`src/rtl/adder_sum_pipe.sv`:
```
// Two-stage pipelined add/sub/slt/sltu unit with a Kogge-Stone carry network.
// Optional flag outputs are built only when ADDER_FLAGS_EN is defined.

// Parallel-prefix carry network; carry_network[i] is the carry out of bit i.
// Purely combinational, zero latency, no flow control.
module kogge_stone #(
  parameter int nbits = 32
) (
  input  logic [nbits-1:0] op1,
  input  logic [nbits-1:0] op2,
  input  logic             cin,
  output logic [nbits-1:0] carry_network,
  output logic [nbits-1:0] prop_op
);
  localparam int levels = $clog2(nbits);

  logic [levels:0][nbits-1:0] g;
  logic [levels:0][nbits-1:0] p;

  always_comb begin
    g = '0;
    p = '0;
    p[0] = op1 ^ op2;
    g[0] = op1 & op2;
    // Fold the carry-in into bit 0 so every prefix group ending at 0 sees it.
    g[0][0] = (op1[0] & op2[0]) | ((op1[0] ^ op2[0]) & cin);
    for (int k = 0; k < levels; k++) begin
      for (int i = 0; i < nbits; i++) begin
        if (i >= (1 << k)) begin
          g[k+1][i] = g[k][i] | (p[k][i] & g[k][i-(1<<k)]);
          p[k+1][i] = p[k][i] & p[k][i-(1<<k)];
        end else begin
          g[k+1][i] = g[k][i];
          p[k+1][i] = p[k][i];
        end
      end
    end
  end

  assign carry_network = g[levels];
  assign prop_op       = op1 ^ op2;
endmodule

// Integer add/sub/compare pipeline (ADDER_FLAGS_EN enables flags_o).
// Latency: 2 cycles input transfer to valid_o; 1 op/cycle throughput.
// Backpressure: ready_o = ~v1 | ~v2 | ready_i; output held stable while stalled.
module adder_sum_pipe #(
  parameter int nbits = 32
) (
  input  logic             clk,
  input  logic             rst,
  input  logic             valid_i,
  output logic             ready_o,
  input  logic [nbits-1:0] op1_i,
  input  logic [nbits-1:0] op2_i,
  input  logic [1:0]       op_sel_i,
  output logic             valid_o,
  input  logic             ready_i,
  output logic [nbits-1:0] result_o,
  output logic [3:0]       flags_o
);
  localparam logic [1:0] OP_ADD  = 2'b00;
  localparam logic [1:0] OP_SLT  = 2'b10;
  localparam logic [1:0] OP_SLTU = 2'b11;

  logic [nbits-1:0] a1;
  logic [nbits-1:0] b1;
  logic             cin1;
  logic [1:0]       sel1;
  logic             v1;
  logic             v2;

  logic             adv1;
  logic             in_xfer;
  logic [nbits-1:0] carry;
  logic [nbits-1:0] prop;
  logic [nbits-1:0] sum;
  logic             cout;
  logic             ovf;
  logic [nbits-1:0] res_next;

  assign adv1    = ~v2 | ready_i;
  assign ready_o = ~v1 | adv1;
  assign in_xfer = valid_i & ready_o;
  assign valid_o = v2;

  always_ff @(posedge clk or posedge rst) begin
    if (rst) begin
      a1   <= '0;
      b1   <= '0;
      cin1 <= 1'b0;
      sel1 <= '0;
      v1   <= 1'b0;
    end else if (in_xfer) begin
      a1   <= op1_i;
      b1   <= (op_sel_i == OP_ADD) ? op2_i : ~op2_i;
      cin1 <= (op_sel_i != OP_ADD);
      sel1 <= op_sel_i;
      v1   <= 1'b1;
    end else if (adv1) begin
      v1   <= 1'b0;
    end
  end

  kogge_stone #(.nbits(nbits)) u_ks (
    .op1           (a1),
    .op2           (b1),
    .cin           (cin1),
    .carry_network (carry),
    .prop_op       (prop)
  );

  assign sum  = prop ^ {carry[nbits-2:0], cin1};
  assign cout = carry[nbits-1];
  assign ovf  = carry[nbits-1] ^ carry[nbits-2];

  always_comb begin
    res_next = sum;
    if (sel1 == OP_SLT) begin
      res_next    = '0;
      res_next[0] = sum[nbits-1] ^ ovf;
    end else if (sel1 == OP_SLTU) begin
      res_next    = '0;
      res_next[0] = ~cout;
    end
  end

  always_ff @(posedge clk or posedge rst) begin
    if (rst) begin
      v2       <= 1'b0;
      result_o <= '0;
    end else if (adv1) begin
      v2       <= v1;
      result_o <= res_next;
    end
  end

`ifdef ADDER_FLAGS_EN
  // Flags describe the raw sum even for compares.
  always_ff @(posedge clk or posedge rst) begin
    if (rst) begin
      flags_o <= '0;
    end else if (adv1) begin
      flags_o <= {(sum == '0), sum[nbits-1], ovf, cout};
    end
  end
`else
  assign flags_o = 4'b0000;
`endif
endmodule

```
`config.mk`:
```
export PLATFORM = ihp-sg13g2
export DESIGN_NAME = adder_sum_pipe
export DESIGN_NICKNAME = d
export VERILOG_FILES = /design/src/rtl/adder_sum_pipe.sv
export SDC_FILE = /design/constraint.sdc
export NUM_CORES = 1
export LEC_CHECK = 0
export BUFFER_PORTS_ARGS = -buffer_cell sg13g2_buf_2
export CORE_MARGIN = 22
export CORE_UTILIZATION = 45
export CTS_CLUSTER_DIAMETER = 40
export DETAILED_ROUTE_END_ITERATION = 10
export PLACE_DENSITY = 0.75
export SLEW_MARGIN = 20
export SYNTH_ARGS = -nofsm -noshare
export SYNTH_HDL_FRONTEND = slang
export SYNTH_SLANG_ARGS = --single-unit
```
`constraint.sdc`:
```
create_clock -name clk -period 2.98 [get_ports clk]
set_clock_uncertainty 0.05 [all_clocks]
set_input_delay 0.149 -clock clk [delete_from_list [all_inputs] [get_ports clk]]
set_output_delay 0.149 -clock clk [all_outputs]
set_load 0.01 [all_outputs]
```
==> impl_metrics.py, run 1 <==
metrics = {
    "run_status": {
        "status": "finished with violations",
        "violations": "fanout limit",
    },
    "critical_path": {
        "required_ns": 3.09,
        "path_max_fanout": 6,
        "path_class": "reg2reg",
        "critical_path_arrival_ns": 2.64,
        "start_kind": "register",
        "end_kind": "register",
    },
    "pwr": {
        "clkPwrFrac_pct": 26.6,
        "seq_power_share_pct": 52.1,
        "p_sw_share_pct": 23.8,
        "p_leak_nw": 736,
        "pwr-share-comb_pct": 21.3,
        "powerDensity_nw_per_um2": 365,
        "netSwitchingPower_w": 0.00109,
        "p_int_w": 0.00351,
        "peakVddDrop_mv": 6.92,
    },
    "min_path": {
        "hold_class": "in2reg",
    },
    "cts": {
        "cts_root_buffer": "buf_8",
        "htreeDepth": 4,
        "cts-buffers-inserted": 17,
        "cts_hold_buf": 35,
        "cts.repair.resized": 0,
        "tritoncts": "built",
        "insertion_delay_ns": 0.30,
        "clk_path_buf_depth": 2,
        "cts_sinks": 101,
        "clk_pin_slew_worst_paths_ns": 0.03,
        "post-cts-setup-buffer-count": 0,
    },
    "detailed_routing": {
        "first_pass_iters": 4,
        "postRouteAntennaNets": 0,
        "routedWlPerCell_um": 25.7,
        "vias": 4663,
        "drt_wl_total_um": 20100,
        "drc": 0,
        "drtIter0Drc": 176,
        "viasPerCell": 5.94,
    },
    "placement": {
        "place.detailed.hpwl_um": 16000,
        "gp_congestion": 0.537,
        "dp_slack_ns": 0.480,
        "port_buffers": 103,
        "placedCellCount": 721,
    },
    "global_route": {
        "grt_first_pass_wirelength_um": 31600,
        "grt_overflow_total": 0,
        "antenna_found_initial": 0,
        "grt_usage_pct": 7.09,
        "grt_max_degree": 17,
        "grt_pass1_vias": 4718,
    },
    "sta": {
        "fin_ws_ns": 0.453,
        "grt_setup_unrepaired": "false",
        "finalSetupTns_ns": 0,
        "drv_fanout": 1,
        "drv_slew": 0,
        "slew_headroom_pct": 86.7,
        "setup_viol": 0,
        "post-route-min-period_ns": 2.53,
        "hold_viol_final": 0,
        "fin_crit_sh_pct": 84.8,
        "timing.fmax_mhz": 396,
        "worstMarginPinSlew_ns": 0.334,
    },
    "yosys": {
        "synth_common_cells": "101 x dfrbpq_1, 95 x o21ai_1, 92 x nand2_1, 50 x xnor2_1, 46 x xor2_1",
        "ys_seq_area_share_pct": 47.6,
        "syn_inst": 622,
        "yosys.area.top_type": "dfrbpq_1",
        "synth_most_common_cell": "dfrbpq_1",
        "synth_top_area_share_pct": 47.6,
        "synthFlopType": "dfrbpq_1",
        "synth_area_um2": 10400,
        "synth.distinct_cells": 33,
        "synth_seq_cells": 101,
        "synthTopCellsByArea": "dfrbpq_1 48%, o21ai_1 8.3%, xnor2_1 7.0%",
        "yosys_warnings": 1,
        "avgSynthCellArea_um2": 16.7,
    },
    "final_layout": {
        "utilization_pct": 54.9,
        "layout.nets": 846,
        "drive_gt1_share_pct": 15.8,
        "finalNonFillerCells": 785,
        "antenna_cells": 0,
        "syn_to_final_growth_pct": 21.2,
    },
    "die": {
        "die_x_um": 196,
        "start_util_pct": 45.3,
        "core_area_um2": 22900,
        "rows": 40,
        "tap-cell-count": 0,
        "io_pins": 108,
        "die_y_um": 196,
        "die-area_um2": 38400,
    },
    "flow_run": {
        "maxCapViolCount": 0,
    },
}
-- final timing paths --
check | from | slack [ns] | cells after the start | endpoint
setup reg to reg | a1[0] | 0.45 | 13 | result_o[29]
setup / recovery | a1[0] | 0.45 | 13 | result_o[29]
max in group asynchronous | rst | 2.00 | 5 | b1[6]
hold / removal | op2_i[14] | 0.03 | 3 | b1[14]
min in group asynchronous | rst | 0.09 | 2 | a1[31]
hold reg to reg | result_o[20] | 0.23 | 2 | result_o[20]
-- flip-flops by register name, indices dropped and copies added (netlist names) --
signal,cells
cin1,1
v1,1
valid_o,1
result_o,32
sel1,2
a1,32
b1,32
-- per-layer routing --
layer	share of wire [%]	up-vias	wire [um]	GRT usage, %
Metal5	0	-	0	0
Metal1	-	2456	-	-
Metal2	56	2116	11200	18.6
Metal3	42	91	8450	10.6
Metal4	2.5	0	502	0.0116
-- kinds of logic (layout without fill, tap and decap cells) --
family | count (synthesis) | count (layout) | share of synthesized area [%]
and+or+nand+nor | 174 | 174 | 13.5
AOI/OAI and AO/OA | 147 | 147 | 14.0
DFF | 101 | 101 | 47.6
xor gates and xnor gates | 96 | 96 | 13.4
buffers and inverters | 69 | 229 | 5.51
muxes | 34 | 34 | 5.93
other | 1 | 4 | 0.0698
-- critical path: stages (launching register included) --
cell and delay [ns]:
dfrbpq_1 0.25, a21oi_2 0.09, or3_1 0.17, o21ai_1 0.09
a21o_1 0.21, and3_2 0.19, o21ai_1 0.11, a221oi_1 0.33
a21oi_2 0.22, o21ai_1 0.26, a21o_1 0.17, o21ai_1 0.06
xnor2_1 0.10, o21ai_1 0.08
-- final cells by class --
cell class / instances / area (um2)
Clock buffer: 17 / 749
Clock inverter: 11 / 59.9
Fill cell: 1237 / 10300
Inverter: 16 / 87.1
Multi-Input combinational cell: 451 / 4870
Sequential cell: 101 / 4950
Tie cell: 4 / 29.0
Timing Repair Buffer: 185 / 1860
-- stage by stage --
| step | power (W) | hold slack [ns] | cell area [um2] |
|---|---|---|---|
| final | 0.00460 | 0.0275 | 12600 |
| after global routing | 0.00481 | 0.0154 | 12600 |
| after CTS | 0.00464 | 0.00546 | 12600 |
| after detailed placement | 0.00337 | 0.227 | 11200 |
| after global placement | 0.00333 | 0.222 | 11200 |
| after floorplan | 0.00307 | 0.196 | 10400 |
-- power by group through the flow --
| stage | Sequential [W] | Combinational (W) | Clock (W) |
|---|---|---|---|
| 4_1_cts | 0.00240 | 0.000992 | 0.00124 |
| 3_5_place_dp | 0.00241 | 0.000959 | 0 |
| 2_1_floorplan | 0.00237 | 0.000703 | 0 |
| 3_3_place_gp | 0.00240 | 0.000930 | 0 |
| 5_1_grt | 0.00243 | 0.00109 | 0.00129 |
| 6_report | 0.00240 | 0.000983 | 0.00122 |
-- cells in the final DEF (no fill, tap or decap), types with 6 or more instances in the layout --
master         instances
inv_1                 27
buf_16                16
and2_1                10
a21oi_1               15
or2_1                  6
dfrbpq_1             101
buf_1                 46
mux2_1                34
nand2_1               92
buf_2                103
xnor2_1               50
nor2_1                31
nand2b_1              10
a22oi_1               11
xor2_1                46
o21ai_1               95
a21o_1                19
dlygate4sd3_1         36
Note: power is estimated with default switching activity, not from simulation.
==> run 2: changes to the inputs <==
--- a/config.mk
+++ b/config.mk
@@ -10,7 +10,7 @@
 export CORE_UTILIZATION = 45
 export CTS_CLUSTER_DIAMETER = 40
 export DETAILED_ROUTE_END_ITERATION = 10
-export PLACE_DENSITY = 0.75
+export PLACE_DENSITY = 0.78
 export SLEW_MARGIN = 20
 export SYNTH_ARGS = -nofsm -noshare
 export SYNTH_HDL_FRONTEND = slang
==> constraint.sdc (replaced) <==
create_clock -name clk -period 2.2 [get_ports clk]
set_clock_uncertainty 0.05 [all_clocks]
set_input_delay 0.11 -clock clk [delete_from_list [all_inputs] [get_ports clk]]
set_output_delay 0.11 -clock clk [all_outputs]
set_load 0.01 [all_outputs]
==> run 2 against run 1 <==
  * The flow still finishes with violations (fanout limit)
  * Global-route usage rose by 0.099 points
  * Worst setup slack lost 0.41 ns
  * Sequential cell count unchanged
  * Sequential share of layout area is 2.3 points lower
  * Clock-buffer cell count stayed put
  * Cell count up 9.8%
  * Non-clock buffer count is 77 higher
  * Power increased by 39%
  * Sequential power rose by 35%
  * Critical path type unchanged
  * Critical endpoint is now result_o[20]
  * Largest power group unchanged
==> impl_metrics.py, run 2 (synthesized netlist as in run 1, its figures left out) <==
metrics = {
    "placement": {
        "place.detailed.hpwl_um": 15500,
        "port_buffers": 103,
        "gp_congestion": 0.528,
    },
    "critical_path": {
        "r2r_end": "result_o[20]",
        "start_kind": "register",
        "required_ns": 2.32,
        "path_max_fanout": 6,
        "critical_path_arrival_ns": 2.28,
        "crit_top_cell": "buf_1",
        "path_delay_family": "compound AO/OA/AOI/OAI gates",
        "slowest_stage": "o21ai_1",
        "rrSetupSlack_ns": 0.04,
        "end_kind": "register",
        "crit_path_start": "a1[3]",
        "worstPathCellList": "a221oi_1, o21ai_1, a21o_1, and3_2, buf_1, buf_1, buf_1, buf_1, nor3_2, o21ai_1, a21oi_1, nor2_2, a21oi_2, nor2_2, xnor2_1, o21ai_1",
        "path_class": "reg2reg",
        "path_buf_inv": 4,
        "slowest_delay_ns": 0.24,
        "rr_startpoint": "a1[3]",
        "rr_worst_depth": 16,
    },
    "cts": {
        "htreeDepth": 4,
        "cts_root_buffer": "buf_8",
        "cts_sinks": 101,
        "clk_path_buf_depth": 2,
        "tritoncts": "built",
        "insertion_delay_ns": 0.29,
        "clk_pin_slew_worst_paths_ns": 0.03,
        "cts-buffers-inserted": 17,
    },
    "min_path": {
        "hold-path-cell-count": 3,
        "hold_class": "in2reg",
        "hp-start": "op2_i[5]",
        "min_delay_worst_endpoint": "b1[5]",
    },
    "sta": {
        "timing.fmax_mhz": 463,
        "hold_viol_final": 0,
        "grt_setup_unrepaired": "true",
        "fin_hold_ws_ns": 0.0136,
        "drv_fanout": 1,
        "slew_headroom_pct": 75.8,
        "setup_viol": 0,
        "fin_crit_sh_pct": 98.2,
        "post-route-min-period_ns": 2.16,
        "drv_slew": 0,
        "finalSetupTns_ns": 0,
        "worstMarginPinSlew_ns": 0.607,
    },
    "detailed_routing": {
        "viasPerCell": 5.64,
        "postRouteAntennaNets": 0,
        "routedWlPerCell_um": 24.4,
        "drt_wl_total_um": 21000,
        "vias": 4864,
        "drtIter0Drc": 176,
        "drc": 0,
        "first_pass_iters": 4,
    },
    "run_status": {
        "status": "finished with violations",
        "violations": "fanout limit",
    },
    "final_layout": {
        "seq_area_um2": 4980,
        "nFillCells": 1219,
        "reg_top3": "a1 (32), b1 (32), result_o (32)",
        "final_common_cell": "buf_2",
        "final_cell_mix": "113 x buf_2, 95 x o21ai_1, 91 x nand2_1, 91 x buf_1, 85 x dfrbpq_1",
        "multi_input_area_um2": 4930,
        "layout.nets": 923,
        "drive_gt1_share_pct": 18.7,
        "antenna_cells": 0,
        "syn_to_final_growth_pct": 29.5,
    },
    "flow_run": {
        "maxCapViolCount": 0,
    },
    "die": {
        "die_y_um": 196,
        "io_pins": 108,
        "die_x_um": 196,
        "die-area_um2": 38400,
        "core_area_um2": 22900,
        "rows": 40,
        "tap-cell-count": 0,
        "start_util_pct": 45.3,
    },
    "global_route": {
        "grt_first_pass_wirelength_um": 31900,
        "grt_max_degree": 17,
        "grt_usage_pct": 7.18,
        "grt_pass1_vias": 4849,
        "grt_overflow_total": 0,
        "antenna_found_initial": 0,
    },
    "pwr": {
        "powerDensity_nw_per_um2": 477,
        "peakVddDrop_mv": 26.8,
        "p_leak_nw": 691,
    },
}
[run 2: changes by cell type in the layout (fill, tap and decap cells not counted), moves of 4 or more]
cell           before  now
buf_1              46   91
dlygate4sd3_1      36   58
dfrbpq_1          101   85
dfrbpq_2            0   16
buf_2             103  113
a21oi_1            15   11
a21oi_2             2    6
[run 2: how the worst max path moves through the flow]
stage,end,slack [ns],cells past startpoint
final,result_o[20],0.04,16
after global routing,result_o[20],-0.12,16
after CTS,result_o[23],-0.002,18
after detailed placement,result_o[31],-0.11,12
after global placement,result_o[31],-0.01,13
after floorplan,a1[0],0.09,1
[run 2: final cells by class]
class	count	area share, %
clock buffers	17	5.56
clock inverters	11	0.445
inverters	16	0.647
multi-input cells	451	36.6
flip-flops and latches	101	37.0
tie cells	4	0.216
repair buffers	262	19.5
[run 2: tightest hold or removal path, stage by stage]
cell     delay, ns
buf_2         0.06
xor2_1        0.09
o21ai_1       0.06
[run 2: per-stage QoR]
stage	power (W)	std cells	setup WS (ns)	instance area (um2)	utilization, %
finish	0.00642	862	0.0386	13500	58.7
global route	0.00670	862	-0.116	13500	58.7
CTS	0.00634	832	-0.00182	13200	57.4
detailed placement	0.00458	738	-0.114	11300	49.4
global placement	0.00454	738	-0.0118	11300	49.4
floorplan	0.00416	625	0.0937	10400	-
[run 2: metal layers]
layer   global-route usage, %  routed length, um  vias to the layer above
Metal5                      0                  0                        -
Metal4                 0.0578                438                        0
Metal3                   11.0               8660                       82
Metal2                   18.6              11900                     2171
Metal1                      -                  -                     2611
[run 2: repair_timing]
action / CTS / global route
resized for setup: 1 / 29
setup buffers: 8 / 35
pin swaps: 5 / 32
endpoints found under the hold margin: 58 / 0
endpoints found under the setup margin: 3 / 10
hold buffers: 58 / 0
[run 2: power breakdown]
group / internal [W] / switching (W)
Clock: 0.00110 / 0.000556
Sequential: 0.00301 / 0.000231
Combinational: 0.000764 / 0.000758
==> run 3: changes to the inputs <==
--- a/config.mk
+++ b/config.mk
@@ -11,6 +11,7 @@
 export CTS_CLUSTER_DIAMETER = 40
 export DETAILED_ROUTE_END_ITERATION = 10
 export PLACE_DENSITY = 0.78
+export REMOVE_ABC_BUFFERS = 1
 export SLEW_MARGIN = 20
 export SYNTH_ARGS = -nofsm -noshare
 export SYNTH_HDL_FRONTEND = slang
==> run 3 against run 2 <==
  * The flow still finishes with violations (fanout limit)
  * Non-clock buffer count fell by 14
  * Design area fell by 0.12%
  * Clock-buffer cell count did not move
  * Worst hold slack improved by 0.0041 ns
  * Sequential power barely moved
  * Routed wire length fell by 4.6%
  * Cell count fell by 1.6%
  * Maximum frequency rose by 4.4%
  * Register-to-register slack improved by 0.09 ns
  * Combinational power fell by 3%
  * Sequential share of layout area barely moved
  * Largest cell class unchanged
==> impl_metrics.py, run 3 (synthesized netlist as in run 1, its figures left out) <==
metrics = {
    "final_layout": {
        "syn_to_final_growth_pct": 29.3,
        "drive_gt1_share_pct": 18.8,
        "seq_area_um2": 4970,
        "antenna_cells": 0,
        "nFillCells": 1208,
        "utilization_pct": 58.6,
        "final_cell_mix": "114 x buf_2, 95 x o21ai_1, 90 x nand2_1",
        "fin_area_um2": 13500,
        "final_common_cell": "buf_2",
        "multi_input_area_um2": 4910,
        "layout.nets": 909,
        "reg_top3": "a1 (32), b1 (32), result_o (32)",
    },
    "global_route": {
        "antenna_found_initial": 0,
        "grt_overflow_total": 0,
        "grt_use_metal2_pct": 18.5,
        "metal4_usage_pct": 0,
        "grt_max_degree": 17,
        "top_usage_layer": "Metal2",
        "grt_pass1_vias": 4820,
        "grt_first_pass_wirelength_um": 31200,
        "grtUsagemetal3_pct": 10.5,
        "grt_usage_pct": 7.02,
    },
    "min_path": {
        "hold_class": "in2reg",
    },
    "detailed_routing": {
        "viasPerCell": 5.63,
        "first_pass_iters": 4,
        "drc": 0,
        "drt_wl_total_um": 20100,
        "vias": 4773,
        "routedWlPerCell_um": 23.6,
        "drtIter0Drc": 247,
        "postRouteAntennaNets": 0,
    },
    "sta": {
        "post-route-min-period_ns": 2.07,
        "fin_crit_sh_pct": 94.1,
        "timing.fmax_mhz": 483,
        "hold_viol_final": 0,
        "slew_headroom_pct": 80.8,
        "drv_slew": 0,
        "drv_fanout": 1,
        "setup_viol": 0,
        "finalSetupTns_ns": 0,
        "grt_setup_unrepaired": "true",
        "worstMarginPinSlew_ns": 0.480,
    },
    "placement": {
        "port_buffers": 103,
        "place.detailed.hpwl_um": 15000,
        "placed_cell_area_um2": 11400,
        "gp_congestion": 0.526,
    },
    "pwr": {
        "totalPowerFinal_w": 0.00633,
        "powerDensity_nw_per_um2": 470,
        "p_leak_nw": 695,
        "peakVddDrop_mv": 20.1,
    },
    "die": {
        "rows": 40,
        "io_pins": 108,
        "tap-cell-count": 0,
        "core_area_um2": 22900,
        "die-area_um2": 38400,
        "die_x_um": 196,
        "die_y_um": 196,
        "start_util_pct": 45.3,
    },
    "run_status": {
        "violations": "fanout limit",
        "status": "finished with violations",
    },
    "critical_path": {
        "rrSetupSlack_ns": 0.13,
        "end_kind": "register",
        "start_kind": "register",
        "path_max_fanout": 4,
        "required_ns": 2.33,
        "path_class": "reg2reg",
        "critical_path_arrival_ns": 2.20,
    },
    "cts": {
        "clk_pin_slew_worst_paths_ns": 0.03,
        "cts-buffers-inserted": 17,
        "insertion_delay_ns": 0.30,
        "htreeDepth": 4,
        "clk_path_buf_depth": 2,
        "cts_sinks": 101,
        "cts_root_buffer": "buf_8",
        "tritoncts": "built",
    },
    "flow_run": {
        "maxCapViolCount": 0,
    },
}
-- run 3: where the power goes --
group	total [W]	internal [W]	switching (W)
sequential	0.00321	0.00300	0.000206
combinational	0.00147	0.000744	0.000726
clock	0.00165	0.00110	0.000542
-- run 3: timing repair --
action                                  4_1_cts  5_1_grt
pin swaps                                     4       19
hold buffers                                 62        0
endpoints found under the setup margin        3       10
setup buffers                                 5       12
gates resized for setup                       1       20
gates cloned                                  0        0
endpoints found under the hold margin        62        0
-- run 3: final cells by class --
class                   instances  area share (%)
flip-flops and latches        101            36.9
clock buffers                  17            5.57
repair buffers                248            19.6
inverters                      16           0.648
multi-input cells             451            36.5
clock inverters                11           0.445
tie cells                       4           0.216
-- run 3: metrics by stage --
step	worst slack, ns	cells	hold WS [ns]
floorplan	-0.708	572	0.157
global placement	-0.0256	741	0.216
detailed placement	-0.0781	741	0.218
CTS	0.0359	836	0.00187
global route	-0.0163	848	0.00846
finish	0.129	848	0.0176
-- run 3: worst max-delay path, stage by stage, from the launching register on --
cell	delay, ns
dfrbpq_2	0.20
a21oi_2	0.06
or3_1	0.16
o21ai_1	0.09
a21o_1	0.17
buf_1	0.11
nand3_1	0.13
a221oi_1	0.17
buf_2	0.12
a21oi_2	0.09
o21ai_1	0.17
a21oi_2	0.11
a21oi_2	0.11
xnor2_1	0.11
a21o_1	0.11
-- run 3: worst paths after layout --
check                          from           end  depth (start not counted)
setup / recovery              a1[0]  result_o[31]                         14
hold / removal             op2_i[1]         b1[1]                          3
setup reg to reg              a1[0]  result_o[31]                         14
hold reg to reg                  v1       valid_o                          1
max in group asynchronous       rst         a1[9]                          5
min in group asynchronous       rst        a1[22]                          2
-- run 3: routing by layer --
layer / share of wire (%) / routed length [um]
Metal2: 57 / 11400
Metal3: 41 / 8170
Metal4: 2.5 / 505
Metal5: 0 / 0
